--- src/rtl/sawtooth_phase_counter_if.sv ---
// Purpose: control/ramp bundle between the control registers, the phase counter and the amplitude stage.
// Latency: n/a (wires only); the slave side registers every output.
// Backpressure: none; the consumer must accept one ramp value per cycle.
interface sawtooth_phase_counter_if #(
   parameter int N_FRAC    = 7,
   parameter int N_ACC_EXT = 8,
   parameter int N_DIV     = 8
);
   localparam int W = N_FRAC + 1 + N_ACC_EXT;

   logic              enable_i;
   logic              sync_i;
   logic [W-1:0]      freq_word_i;
   logic [N_DIV-1:0]  divider_i;
   logic [N_FRAC:0]   counter_value_o;
   logic              next_counter_value_strobe_o;
   logic              wrap_o;

   // Control side: drives run/sync/frequency/divider, observes the ramp.
   modport master (
      output enable_i, sync_i, freq_word_i, divider_i,
      input  counter_value_o, next_counter_value_strobe_o, wrap_o
   );

   // Phase counter side.
   modport slave (
      input  enable_i, sync_i, freq_word_i, divider_i,
      output counter_value_o, next_counter_value_strobe_o, wrap_o
   );
endinterface

--- src/rtl/sawtooth_phase_counter.sv ---
// Purpose: prescaled phase accumulator producing a signed sawtooth ramp with a valid strobe and wrap flag.
// Latency: 1 cycle from the tick/sync edge to strobe and new value; all outputs registered.
// Backpressure: none; a new value may appear every cycle (divider 0 or sync held).
module sawtooth_phase_counter #(
   parameter int N_FRAC    = 7,
   parameter int N_ACC_EXT = 8,
   parameter int N_DIV     = 8
) (
   input  logic                          clk_i,
   input  logic                          rst_i,
   sawtooth_phase_counter_if.slave       phase_if
);
   localparam int W = N_FRAC + 1 + N_ACC_EXT;
   localparam logic [N_FRAC:0] RAMP_MIN = {1'b1, {N_FRAC{1'b0}}};

   logic [W-1:0]     acc_q,      acc_d;
   logic [N_DIV-1:0] div_cnt_q,  div_cnt_d;
   logic [N_FRAC:0]  value_q,    value_d;
   logic             strobe_q,   strobe_d;
   logic             wrap_q,     wrap_d;
   logic [W:0]       acc_sum;
   logic             tick;

   // Next-state: sync restarts phase and prescaler, otherwise a tick advances the phase.
   always_comb begin
      acc_d     = acc_q;
      div_cnt_d = div_cnt_q;
      value_d   = value_q;
      strobe_d  = 1'b0;
      wrap_d    = 1'b0;
      acc_sum   = {1'b0, acc_q} + {1'b0, phase_if.freq_word_i};
      tick      = phase_if.enable_i && (div_cnt_q == '0);

      if (phase_if.sync_i) begin
         acc_d     = '0;
         div_cnt_d = phase_if.divider_i;
         value_d   = RAMP_MIN;
         strobe_d  = 1'b1;
      end else if (tick) begin
         acc_d     = acc_sum[W-1:0];
         div_cnt_d = phase_if.divider_i;
         // Offset binary to two's complement: flip the MSB, drop the extension bits.
         value_d   = {~acc_sum[W-1], acc_sum[W-2:N_ACC_EXT]};
         strobe_d  = 1'b1;
         wrap_d    = acc_sum[W];
      end else if (phase_if.enable_i) begin
         div_cnt_d = div_cnt_q - N_DIV'(1);
      end
   end

   // State and output registers; reset clears any pending strobe immediately.
   always_ff @(posedge clk_i or negedge rst_i) begin
      if (!rst_i) begin
         acc_q     <= '0;
         div_cnt_q <= '0;
         value_q   <= RAMP_MIN;
         strobe_q  <= 1'b0;
         wrap_q    <= 1'b0;
      end else begin
         acc_q     <= acc_d;
         div_cnt_q <= div_cnt_d;
         value_q   <= value_d;
         strobe_q  <= strobe_d;
         wrap_q    <= wrap_d;
      end
   end

   assign phase_if.counter_value_o             = value_q;
   assign phase_if.next_counter_value_strobe_o = strobe_q;
   assign phase_if.wrap_o                      = wrap_q;
endmodule
--- src/flat_wrapper.sv ---
// flat-port wrapper written by rule: the top's interface ports become plain ports
module sawtooth_phase_counter_flat 
#(
   parameter int N_FRAC    = 7,
   parameter int N_ACC_EXT = 8,
   parameter int N_DIV     = 8
)
  (clk_i, rst_i, phase_if_enable_i, phase_if_sync_i, phase_if_freq_word_i, phase_if_divider_i, phase_if_counter_value_o, phase_if_next_counter_value_strobe_o, phase_if_wrap_o);
  sawtooth_phase_counter_if #(.N_FRAC(N_FRAC), .N_ACC_EXT(N_ACC_EXT), .N_DIV(N_DIV)) phase_if_i ();
  input  logic clk_i;
  input  logic rst_i;
  input wire logic [$bits(phase_if_i.enable_i)-1:0] phase_if_enable_i;
  input wire logic [$bits(phase_if_i.sync_i)-1:0] phase_if_sync_i;
  input wire logic [$bits(phase_if_i.freq_word_i)-1:0] phase_if_freq_word_i;
  input wire logic [$bits(phase_if_i.divider_i)-1:0] phase_if_divider_i;
  output wire logic [$bits(phase_if_i.counter_value_o)-1:0] phase_if_counter_value_o;
  output wire logic [$bits(phase_if_i.next_counter_value_strobe_o)-1:0] phase_if_next_counter_value_strobe_o;
  output wire logic [$bits(phase_if_i.wrap_o)-1:0] phase_if_wrap_o;
  assign phase_if_i.enable_i = phase_if_enable_i;
  assign phase_if_i.sync_i = phase_if_sync_i;
  assign phase_if_i.freq_word_i = phase_if_freq_word_i;
  assign phase_if_i.divider_i = phase_if_divider_i;
  assign phase_if_counter_value_o = phase_if_i.counter_value_o;
  assign phase_if_next_counter_value_strobe_o = phase_if_i.next_counter_value_strobe_o;
  assign phase_if_wrap_o = phase_if_i.wrap_o;
  sawtooth_phase_counter #(.N_FRAC(N_FRAC), .N_ACC_EXT(N_ACC_EXT), .N_DIV(N_DIV)) u_core (.clk_i(clk_i), .rst_i(rst_i), .phase_if(phase_if_i));
endmodule
--- config.mk ---
export PLATFORM = ihp-sg13g2
export DESIGN_NAME = sawtooth_phase_counter_flat
export DESIGN_NICKNAME = d
export VERILOG_FILES = /design/src/rtl/sawtooth_phase_counter_if.sv /design/src/rtl/sawtooth_phase_counter.sv /design/src/flat_wrapper.sv
export SDC_FILE = /design/constraint.sdc
export NUM_CORES = 1
export LEC_CHECK = 0
export ABC_AREA = 1
export BUFFER_PORTS_ARGS = -buffer_cell sg13g2_buf_2
export CAP_MARGIN = 15
export CORE_MARGIN = 17
export CORE_UTILIZATION = 56
export DETAILED_ROUTE_END_ITERATION = 6
export PLACE_DENSITY = 0.84
export SLEW_MARGIN = 0
export SYNTH_ARGS = -nofsm -noshare
export SYNTH_HDL_FRONTEND = slang
export SYNTH_SLANG_ARGS = --single-unit
--- constraint.sdc ---
create_clock -name clk_i -period 1.63 [get_ports clk_i]
set_input_delay 0.163 -clock clk_i [delete_from_list [all_inputs] [get_ports clk_i]]
set_output_delay 0.163 -clock clk_i [all_outputs]
set_load 0.005 [all_outputs]
; ---- Word level (Yosys, flattened, before mapping)
; Index checks and enable logic that the tools add are counted.
; W data, S select, Z words.
[op_classes]
n_addsub = 2
mux = 11
bitwise_logic = 1
reduce_logical = 4
[ops]
columns = op, count
row1 = $mux W8, 5
row2 = $mux W16, 2
row3 = $add A16 B16 Y17, 1
row4 = $logic_not A8 Y1, 1
row5 = $sub A8 B1 Y8 const B, 1
row6 = $mux W1, 4
row7 = $reduce_bool A3 Y1, 1
row8 = $reduce_bool A2 Y1, 1
row9 = $logic_and A1 B1 Y1, 1
row10 = $not A1 Y1, 1
[word_totals]
register_bits = 34
in_bits = 28
output_inout_bits = 10
wordCells = 23

; ---- Depth between registers and ports, before layout
; Gate-level depths: netlist (run 1).
[depth]
ltp_word = 4
depth_mapped = 20
mapped_depth_nobuf = 20

; ---- Least setup slack after synthesis (run 1)
; No wires, ideal clock.
[synth_timing]
kind = register to register
start = register u_core.acc_q[0]
end = register u_core.acc_q[15]
setup_ps = 119
arrival_time_ps = 1332
path_slack_ps = 180
stages_incl_launch_ff = 21
synth_period_minus_slack_ps = 1450
path_cell_list = dfrbpq_1 > nand2_2 > o21ai_1 > nand2_2 > nand2_2 > nand2_2 > nand2_2 > nand3_1 > nand2_2 > nand2_2 > nand2_2 > nand2_2 > nand2_2 > nand2_2 > nand3_1 > nand3_1 > nand2_2 > nand2_2 > nand2_2 > nand3_1 > nand2_1
[synth_between]
elab_chain_cells = 3
[synth_rtl]
columns = element, line_no
row1 = from (decl), sawtooth_phase_counter.sv:16  ; logic [W-1:0] acc_q, acc_d;
row2 = from (signal assigned), sawtooth_phase_counter.sv:54  ; acc_q <= '0;
row3 = from (signal assigned), sawtooth_phase_counter.sv:60  ; acc_q <= acc_d;
row4 = $add A16 B16 Y17, sawtooth_phase_counter.sv:31  ; acc_sum = {1'b0, acc_q} + {1'b0, phase_if.freq_word_i};
row5 = $mux W16, sawtooth_phase_counter.sv:39  ; end else if (tick) begin
row6 = $mux W16, sawtooth_phase_counter.sv:34  ; if (phase_if.sync_i) begin
; No other way between the ends. The select of a mux whose other input is x is not followed.
; A chain may end at the register's enable or synchronous reset.

; ---- Final worst setup path (run 1)
[layout_timing]
start = register u_core.acc_q[0]
end = register u_core.value_q[7] (netlist: u_core.phase_if.counter_value_o[7])
[layout_between]
elab_chain_cells = 4
[layout_rtl]
columns = element, line_no
row1 = $add A16 B16 Y17, sawtooth_phase_counter.sv:31
row2 = $not A1 Y1, sawtooth_phase_counter.sv:43  ; value_d = {~acc_sum[W-1], acc_sum[W-2:N_ACC_EXT]};
row3 = $mux W8, sawtooth_phase_counter.sv:39
row4 = $mux W8, sawtooth_phase_counter.sv:34
row5 = to (signal assigned), sawtooth_phase_counter.sv:62  ; value_q <= value_d;
row6 = to (decl), sawtooth_phase_counter.sv:18  ; logic [N_FRAC:0] value_q, value_d;
; No other way between the ends. The select of a mux whose other input is x is not followed.

==> metrics, run 1 <==
GP Congestion=~0.49; design area=between 4000 and 5000 um2; Metal4 wire len=about 300 um; Post-Syn Area=between 3000 and 4000 um2; Antenna Cells=0; DRT Wirelength=6.44 mm; largest net degree at the start of global routing=9; grt ovf=0; initial antenna violation count=0; Die ar.=between 10000 and 15000 um2; Final nets=about 380; final hold vios=0; worst relative slew slack=0.905; Vias=approximately 1900; clk_skew=approximately 7.5 ps; Detail Placement HPWL=4.64 mm; Cell Area, Placed=3730 um2; worst path arrival time=between 1500 and 2000 ps; Initial Util=0.606; Setup CP Type=reg2reg; Hold Buf Count CTS=0; Metal2 wire length=3.58 mm; Netlist cell types=21; outcome=complete, but fails checks; RSZ-0062 raised after global routing=yes; first-pass iteration count of the detailed router=4; CP max stage delay=200 ps; clock slew at reported path FFs=~50 ps; share of layout cells above drive strength 1=0.220; row count=19; Routed WL per cell=between 15 and 20 um; leading post-synthesis cells by cell area=dfrbpq_1 40%, nand2_1 12%, o21ai_1 9.0%, nand3_1 8.1%, inv_1 6.5%; top cell type by total area after synthesis=dfrbpq_1; f_max=0.581 GHz; clk buf depth=2; cell count after synthesis=~270; IO Port Bufs=37; family with the most delay on the worst path=simple AND/OR/NAND/NOR gates; PD cells=approximately 330 nW/um2; first-pass GRT wire length=around 10 mm; count of final setup violators=6; DR top layer=Metal4; CP Buf/Inv Count=0; violations in the final reports=negative setup slack; WP data required=roughly 1700 ps; Worst path most repeated cell=nand2_2; die height=between 100 and 150 um; TritonCTS clock tree=built; DR vias/cell=between 5 and 6; Worst VDD drop=just under 4 mV; CTS buffer count=5; Cell Chain, Critical Path=nand2_2, o21ai_1, nand2_2, nand2_2, nand2_2, nand2_2, nand3_1, nand2_2, nand2_2, nand2_2, nand2_2, nand2_2, nand2_2, nand3_1, nand3_1, nand2_2, nand2_2, nand2_2, nand3_1, nand2_1; Synth top area share=0.396; Max FO, Critical Path=4; IO Pins=38; core footprint=between 5000 and 6000 um2; DR WL Metal3=approximately 2.6 mm; Synthesized Nets=roughly 300; Detail Route Antenna Nets=0; Synth Warn #=1; count of placed standard cells including taps=about 310; post-synthesis sequential area ratio=0.396; max-slew violations=0; # clock sinks=27; Die Wd=approximately 110 um; Startpoint Class=register; Root Buffer=buf_4; gr usage total=0.0739; drt drc=0; max-fanout violation count=0; synth-to-layout area growth=20.7%; Leak Pwr=between 100 and 150 nW; crit share post-route=1.06; 1st-iter DRT viols=94; tapcell count=0; Worst R2R Start=u_core.acc_q[0]; PnR worst setup slack=-92.5 ps; # H-tree levels=2; max-cap violation count=0; Critical Path Sink Type=register; fin cells=approximately 350; fillers=between 200 and 300; Mean Syn Cell Area=between 10 and 15 um2; worst skew pair latency=200 ps; worst hold path class=in2async; flops & latches, synth=27; Pwr Total=between 0.001 and 0.0015 W; Critical-path top delay cell=dfrbpq_2; vias in the first global route=between 1500 and 2000; critical path startpoint=u_core.acc_q[0]; final period demand of the worst path=around 1700 ps; worst-margin pin slew=around 240 ps
state kept, by name, indices dropped and copies added, names as in the netlist:
name	count
u_core.phase_if.wrap_o	1
u_core.acc_q	9
u_core.phase_if.next_counter_value_strobe_o	1
u_core.div_cnt_q	8
u_core.phase_if.counter_value_o	8
cell families (layout without fill, tap and decap cells):
family	Yosys count	count (layout)	share of synthesized area
and+or+nand+nor	145	145	0.369
DFF	27	27	0.396
AOI/OAI and AO/OA	44	44	0.121
buffers and inverters	52	125	0.0928
xor gates and xnor gates	5	5	0.0217
worst paths after layout:
path	endpoint	slack [ps]	depth (start not counted)
hold reg to reg	u_core.phase_if.counter_value_o[7]	300	2
max in group asynchronous	u_core.phase_if.counter_value_o[5]	1120	2
setup reg to reg	u_core.phase_if.counter_value_o[7]	-90	20
setup / recovery	u_core.phase_if.counter_value_o[7]	-90	20
min in group clk_i	u_core.phase_if.wrap_o	200	3
hold / removal	u_core.div_cnt_q[0]	200	1
worst register-to-register path: stages (launching register included):
cell and delay [ps]:
dfrbpq_2 200, nand2_2 60, o21ai_1 170, nand2_2 110
nand2_2 50, nand2_2 60, nand2_2 50, nand3_1 110
nand2_2 60, nand2_2 50, nand2_2 40, nand2_2 60
nand2_2 40, nand2_2 70, nand3_1 60, nand3_1 130
nand2_2 60, nand2_2 50, nand2_2 30, nand3_1 100
nand2_1 50
metrics by stage:
stage | hold WS, ps | setup slack [ps] | setup TNS (ps) | util
after floorplan | 260 | 180 | 0 | -
after global placement | 290 | 63.5 | 0 | 0.676
after detailed placement | 295 | -27.0 | -49.3 | 0.676
after CTS | 196 | 0.361 | 0 | 0.710
after global routing | 192 | -257 | -1540 | 0.731
final | 197 | -92.5 | -292 | 0.731
area by class of cell:
type	count	area, um2	area share
multi-input combinational	194	1730	0.428
sequential	27	1330	0.329
timing repair buffer	78	677	0.168
inverter	41	225	0.0558
clock buffer	5	72.6	0.0180
clock inverter	1	5.44	0.00135
cells in the mapped netlist:
master,n
a21o_1,1
a21oi_1,10
and2_1,3
buf_1,8
buf_2,3
dfrbpq_1,27
inv_1,40
inv_2,1
nand2_1,54
nand2_2,15
nand2b_1,12
nand3_1,30
nand3b_1,4
nand4_1,1
nor2_1,18
nor2_2,2
nor2b_1,1
o21ai_1,33
or2_1,4
or2_2,1
xor2_1,5
power by group:
| part | internal [W] | total [W] | switching, W |
|---|---|---|---|
| sequential | 0.000924 | 0.000939 | 0.0000159 |
| clock | 0.000115 | 0.000261 | 0.000145 |
| combinational | 0.0000620 | 0.000141 | 0.0000789 |
layer usage:
layer   global-route usage  vias to the layer above
Metal5                   0                        -
Metal3               0.107                       45
Metal4             0.00620                        0
Metal2               0.194                      806
Metal1                   -                     1022
placed cells by master, fill, tap and decap left out:
master	netlist	final
nand2_2	15	19
a21o_1	1	1
dfrbpq_2	0	2
nand3_1	30	30
buf_8	0	2
buf_4	0	5
or2_1	4	4
a21oi_1	10	10
dfrbpq_1	27	25
inv_1	40	41
or2_2	1	1
nor2b_1	1	1
nand3b_1	4	4
nor2_1	18	17
and2_1	3	3
inv_2	1	1
nand4_1	1	1
nand2b_1	12	12
buf_2	3	43
buf_1	8	33
o21ai_1	33	33
nor2_2	2	3
nand2_1	54	50
xor2_1	5	5
repair_timing:
action / CTS / global route
gates resized for setup: 0 / 13
endpoints found under the setup margin: 2 / 24
pin swaps: 1 / 9
setup buffers: 15 / 14
cloned: 0 / 0
(Power assumes the default switching activity.)
==> inputs of run 2 (changes only) <==
- PLACE_DENSITY: 0.84 -> 0.78
- TNS_END_PERCENT: unset -> 10
==> run 2 against run 1 <==
  * The flow still finishes with violations (negative setup slack)
  * Design area shrank 3.7%
  * Largest cell class unchanged
  * Sequential power about the same
  * Combinational power is essentially flat
  * Cell count is 4.9% lower
==> metrics, run 2 (synthesis gave the netlist of run 1 again) <==
DR vias/cell=5.47 (+1.0%); # H-tree levels=2 (unchanged); clk_skew=5.79 ps (-1.75 ps); Worst R2R Start=u_core.acc_q[0]; first-pass GRT wire length=9.66 mm (-6.9%); Hold Buf Count CTS=0 (unchanged); max-slew violations=0 (unchanged); synth-to-layout area growth=16.2%; Detail Route Antenna Nets=0 (unchanged); largest net degree at the start of global routing=9 (unchanged); Critical-path top delay cell=dfrbpq_2; max reg flops=9 (unchanged); initial antenna violation count=0 (unchanged); Startpoint Class=register; violations in the final reports=negative setup slack; Die Wd=111 um (unchanged); tapcell count=0 (unchanged); vias in the first global route=1773 (-4.6%); final period demand of the worst path=1670 ps (-51.7 ps); core footprint=5520 um2 (unchanged); Vias=1799 (-4.0%); Worst VDD drop=4.39 mV (+14%); worst skew pair latency=200 ps (about the same); TritonCTS clock tree=built; DRT Wirelength=5.98 mm (-7.1%); IO Pins=38 (unchanged); drt drc=0 (unchanged); 1st-iter DRT viols=59 (-37%); PnR worst setup slack=-40.8 ps (+51.7 ps); clock slew at reported path FFs=50 ps (about the same); fillers=303 (+9.0%); reg2reg setup slack=-40 ps (+50 ps); Critical Path Sink Type=register; Placement Setup Slack=-28.6 ps (-1.65 ps); Routed WL per cell=18.2 um (-2.3%); Initial Util=0.606 (unchanged); first-pass iteration count of the detailed router=4 (unchanged); max-fanout violation count=0 (unchanged); worst relative slew slack=0.912 (+0.00699); CTS buffer count=5 (unchanged); outcome=complete, but fails checks; row count=19 (unchanged); CP max stage delay=200 ps (about the same); Max FO, Critical Path=4 (unchanged); PD cells=345 nW/um2 (+3.8%); Worst path most repeated cell=nand2_2; Worst R2R Path Depth=20 (unchanged); final hold vios=0 (unchanged); Detail Placement HPWL=4.52 mm (-2.5%); GP Congestion=0.486 (about the same); Die ar.=12400 um2 (unchanged); Cell Chain, Critical Path=nand2_2, o21ai_1, nand2_2, nand2_2, nand2_2, nand2_2, nand3_1, nand2_2, nand2_2, nand2_2, nand2_2, nand2_2, nand2_2, nand3_1, nand3_1, nand2_2, nand2_2, nand2_2, nand3_1, nand2_1; most frequent cells in the layout=52 x nand2_1, 41 x inv_1, 39 x buf_2; die height=111 um (unchanged); worst path arrival time=1750 ps (-50 ps); grt ovf=0 (unchanged); count of final setup violators=2 (-4); Setup CP Type=reg2reg; hold_ws=179 ps (-18.2 ps); f_max=0.599 GHz (+3.1%); Leak Pwr=119 nW (+1.5%); end of the worst register-to-register path=u_core.phase_if.counter_value_o[7]; WP data required=1710 ps (about the same); clk buf depth=2 (unchanged); max-cap violation count=0 (unchanged); RSZ-0062 raised after global routing=yes; most common cell after layout, fill and taps aside=nand2_1; worst hold path class=in2async; # clock sinks=27 (unchanged); worst-margin pin slew=220 ps (-17.5 ps); Antenna Cells=0 (unchanged); IO Port Bufs=37 (unchanged); crit share post-route=1.03 (-0.0317); Final nets=358 (-4.5%); share of layout cells above drive strength 1=0.210 (-0.00993); largest reg by FF count=u_core.acc_q; gr usage total=0.0686 (-0.00527); Root Buffer=buf_4
[run 2: cell types whose count changed in the layout (fill, tap and decap cells not counted)]
cell	change
buf_8	-1
buf_4	+1
buf_1	-13
nand2_2	-2
nand2_1	+2
buf_2	-4
nor2_2	-1
nor2_1	+1
[run 2: metal layers]
metal	wire length (um)	vias up	GRT usage
Metal1	-	997	-
Metal2	3170	765	0.171
Metal3	2600	37	0.111
Metal4	218	0	0
Metal5	0	-	0
[run 2: final cells by class]
cell class / instances / area, um2 / share of cell area
flip-flops and latches: 27 / 1330 / 0.342
repair buffers: 61 / 537 / 0.138
multi-input cells: 194 / 1720 / 0.442
inverters: 41 / 225 / 0.0579
clock buffers: 5 / 72.6 / 0.0187
clock inverters: 1 / 5.44 / 0.00140
[run 2: stage by stage]
step | TNS [ps] | total power, W | area [um2] | std cells | utilization
global route | -998 | 0.00140 | 3880 | 329 | 0.704
detailed placement | -49.9 | 0.00109 | 3730 | 315 | 0.676
global placement | 0 | 0.00109 | 3730 | 315 | 0.676
finish | -75.8 | 0.00134 | 3880 | 329 | 0.704
CTS | 0 | 0.00135 | 3810 | 322 | 0.691
floorplan | 0 | 0.00103 | 3340 | 273 | -
[run 2: critical path, delay by kind of cell (launching register included)]
family             cells  cell delay, ps
AOI/OAI and AO/OA      1             160
and+or+nand+nor       19            1190
DFF                    1             200
[run 2: where the power goes]
part	switching, W	internal (W)	total (W)
combinational	0.0000800	0.0000631	0.000143
sequential	0.0000153	0.000924	0.000939
clock	0.000143	0.000115	0.000259
[run 2: worst max-delay path by stage]
stage                                  startpoint                                 end  slack (ps)  cells past startpoint
after floorplan                   u_core.acc_q[0]                    u_core.acc_q[15]         180                     20
after global placement    phase_if_freq_word_i[0]  u_core.phase_if.counter_value_o[7]          60                     21
after detailed placement  phase_if_freq_word_i[0]  u_core.phase_if.counter_value_o[7]         -30                     21
after CTS                         u_core.acc_q[0]  u_core.phase_if.counter_value_o[7]           1                     20
after global routing              u_core.acc_q[0]  u_core.phase_if.counter_value_o[7]        -160                     20
final                             u_core.acc_q[0]  u_core.phase_if.counter_value_o[7]         -40                     20
[run 2: repair_timing]
item                       in CTS  in global routing
gates resized for setup         0                  6
pin swaps                       1                  4
setup endpoints to repair       2                 20
setup buffers                   1                  7
==> inputs of run 3 (changes only) <==
- REMOVE_ABC_BUFFERS: unset -> 1
==> run 3 against run 2 <==
  * Flip-flop and latch count is the same
  * Largest cell class unchanged
  * The run now ends clean
  * Sequential share of layout area is 0.57 points lower
  * Via count fell by 0.94%
  * Largest power group unchanged
  * Count of clock-buffer cells in the layout did not move
  * Utilization increased by 1.2 points
==> metrics, run 3 (synthesis gave the netlist of run 1 again) <==
outcome=finished clean; most frequent cells in the layout=52 x nand2_1, 41 x inv_1, 39 x buf_2; gr usage total=0.0664 (-0.00218); Initial Util=0.606 (unchanged); Cell Chain, Critical Path=nand2_2, o21ai_1, nand2_2, nand2_2, nand2_2, nand2_2, nand3_1, nand2_2, nand2_2, nand2_2, nand2_2, nand2_2, nand2_2, nand3_1, nand3_1, nand2_2, nand2_2, nand2_2, nand3_1, nand2_1; RSZ-0062 raised after global routing=yes; CP Depth=20 (unchanged); drt drc=0 (unchanged); Leak Pwr=119 nW (about the same); # clock sinks=27 (unchanged); share of layout cells above drive strength 1=0.216 (+0.00649); Max FO, Critical Path=3 (-1); reg2reg setup slack=30 ps (+70 ps); fin cells=333 (+1.2%); crit share post-route=0.984 (-0.0411); f_max=0.624 GHz (+4.2%); max-fanout violation count=0 (unchanged); count of final setup violators=0 (-2); # H-tree levels=2 (unchanged); worst path arrival time=1680 ps (-70 ps); final hold vios=0 (unchanged); hold_ws=190 ps (+11.1 ps); max-cap violation count=0 (unchanged); WP data required=1700 ps (about the same); synth-to-layout area growth=18.1%; CP max stage delay=200 ps (about the same); tapcell count=0 (unchanged); grt ovf=0 (unchanged); clk_skew=4.42 ps (-1.37 ps); first-pass GRT wire length=9.59 mm (-0.75%); core footprint=5520 um2 (unchanged); Antenna Cells=0 (unchanged); Cell Area, Placed=3770 um2 (+1.0%); max reg flops=9 (unchanged); final core occ=0.716 (+0.0118); Startpoint Class=register; Setup CP Type=reg2reg; final period demand of the worst path=1600 ps (-67.0 ps); Critical Path Sink Type=register; DRT Wirelength=5.83 mm (-2.6%); Worst R2R Path Depth=20 (unchanged); largest net degree at the start of global routing=9 (unchanged); Worst VDD drop=6.65 mV (+51%); family with the most delay on the worst path=simple AND/OR/NAND/NOR gates; IO Port Bufs=37 (unchanged); worst hold path class=in2async; die height=111 um (unchanged); 1st-iter DRT viols=77 (+31%); design area=3950 um2 (+1.7%); worst-margin pin slew=230 ps (+9.78 ps); Detail Route Antenna Nets=0 (unchanged); CP Buf/Inv Count=0 (unchanged); Die Wd=111 um (unchanged); Critical-path top delay cell=dfrbpq_2; Root Buffer=buf_4; most common cell after layout, fill and taps aside=nand2_1; TritonCTS clock tree=built; vias in the first global route=1774 (+0.056%); Routed WL per cell=17.5 um (-3.8%); PD cells=339 nW/um2 (-1.8%); Die ar.=12400 um2 (unchanged); DR vias/cell=5.35 (-2.1%); Worst path most repeated cell=nand2_2; first-pass iteration count of the detailed router=4 (unchanged); Vias=1782 (-0.94%); clk buf depth=2 (unchanged); count of placed standard cells including taps=315 (unchanged); worst skew pair latency=190 ps (about the same); max-slew violations=0 (unchanged); Detail Placement HPWL=4.61 mm (+2.0%); Hold Buf Count CTS=0 (unchanged); IO Pins=38 (unchanged); initial antenna violation count=0 (unchanged); Final nets=362 (+1.1%); row count=19 (unchanged); largest reg by FF count=u_core.acc_q; worst relative slew slack=0.908 (-0.00390); GP Congestion=0.496 (+2.0%); clock slew at reported path FFs=50 ps (about the same); CTS buffer count=5 (unchanged)
==> run 3: changes by cell type in the layout (fill, tap and decap cells not counted) <==
cell	previous run	this run
nor2_1	18	17
nor2_2	2	3
buf_1	20	22
buf_8	1	3
==> run 3: metal layers <==
| metal | wire length, um | track usage |
|---|---|---|
| Metal2 | 3030 | 0.162 |
| Metal3 | 2650 | 0.108 |
| Metal4 | 147 | 0.00194 |
| Metal5 | 0 | 0 |
==> run 3: what timing repair did <==
item,in CTS,in global routing
endpoints found under the setup margin,1,16
cloned,0,0
setup buffers,1,11
pin swaps,1,3
gates resized for setup,0,6
==> run 3: worst paths after layout <==
| kind | startpoint | endpoint |
|---|---|---|
| setup / recovery | u_core.acc_q[0] | u_core.phase_if.counter_value_o[7] |
| hold / removal | rst_i | u_core.phase_if.counter_value_o[4] |
| setup reg to reg | u_core.acc_q[0] | u_core.phase_if.counter_value_o[7] |
| hold reg to reg | u_core.acc_q[7] | u_core.acc_q[7] |
| max in group asynchronous | rst_i | u_core.acc_q[15] |
| min in group clk_i | phase_if_freq_word_i[15] | u_core.phase_if.wrap_o |
==> run 3: layout make-up <==
type | instances | area, um2
fill | 282 | 1570
sequential | 27 | 1330
clock buffer | 5 | 72.6
inverter | 41 | 225
clock inverter | 1 | 5.44
timing repair buffer | 65 | 599
multi-input combinational | 194 | 1720
==> run 3: power breakdown <==
part           internal, W  switching, W
clock             0.000115      0.000138
combinational    0.0000674     0.0000789
sequential        0.000924     0.0000156
==> run 3: metrics by stage <==
stage | total power [W] | setup TNS (ps) | setup WS (ps)
floorplan | 0.00103 | 0 | 176
CTS | 0.00135 | 0 | 1.40
detailed placement | 0.00109 | -33.6 | -26.4
global route | 0.00139 | -682 | -145
finish | 0.00134 | 0 | 26.2
global placement | 0.00109 | 0 | 48.4
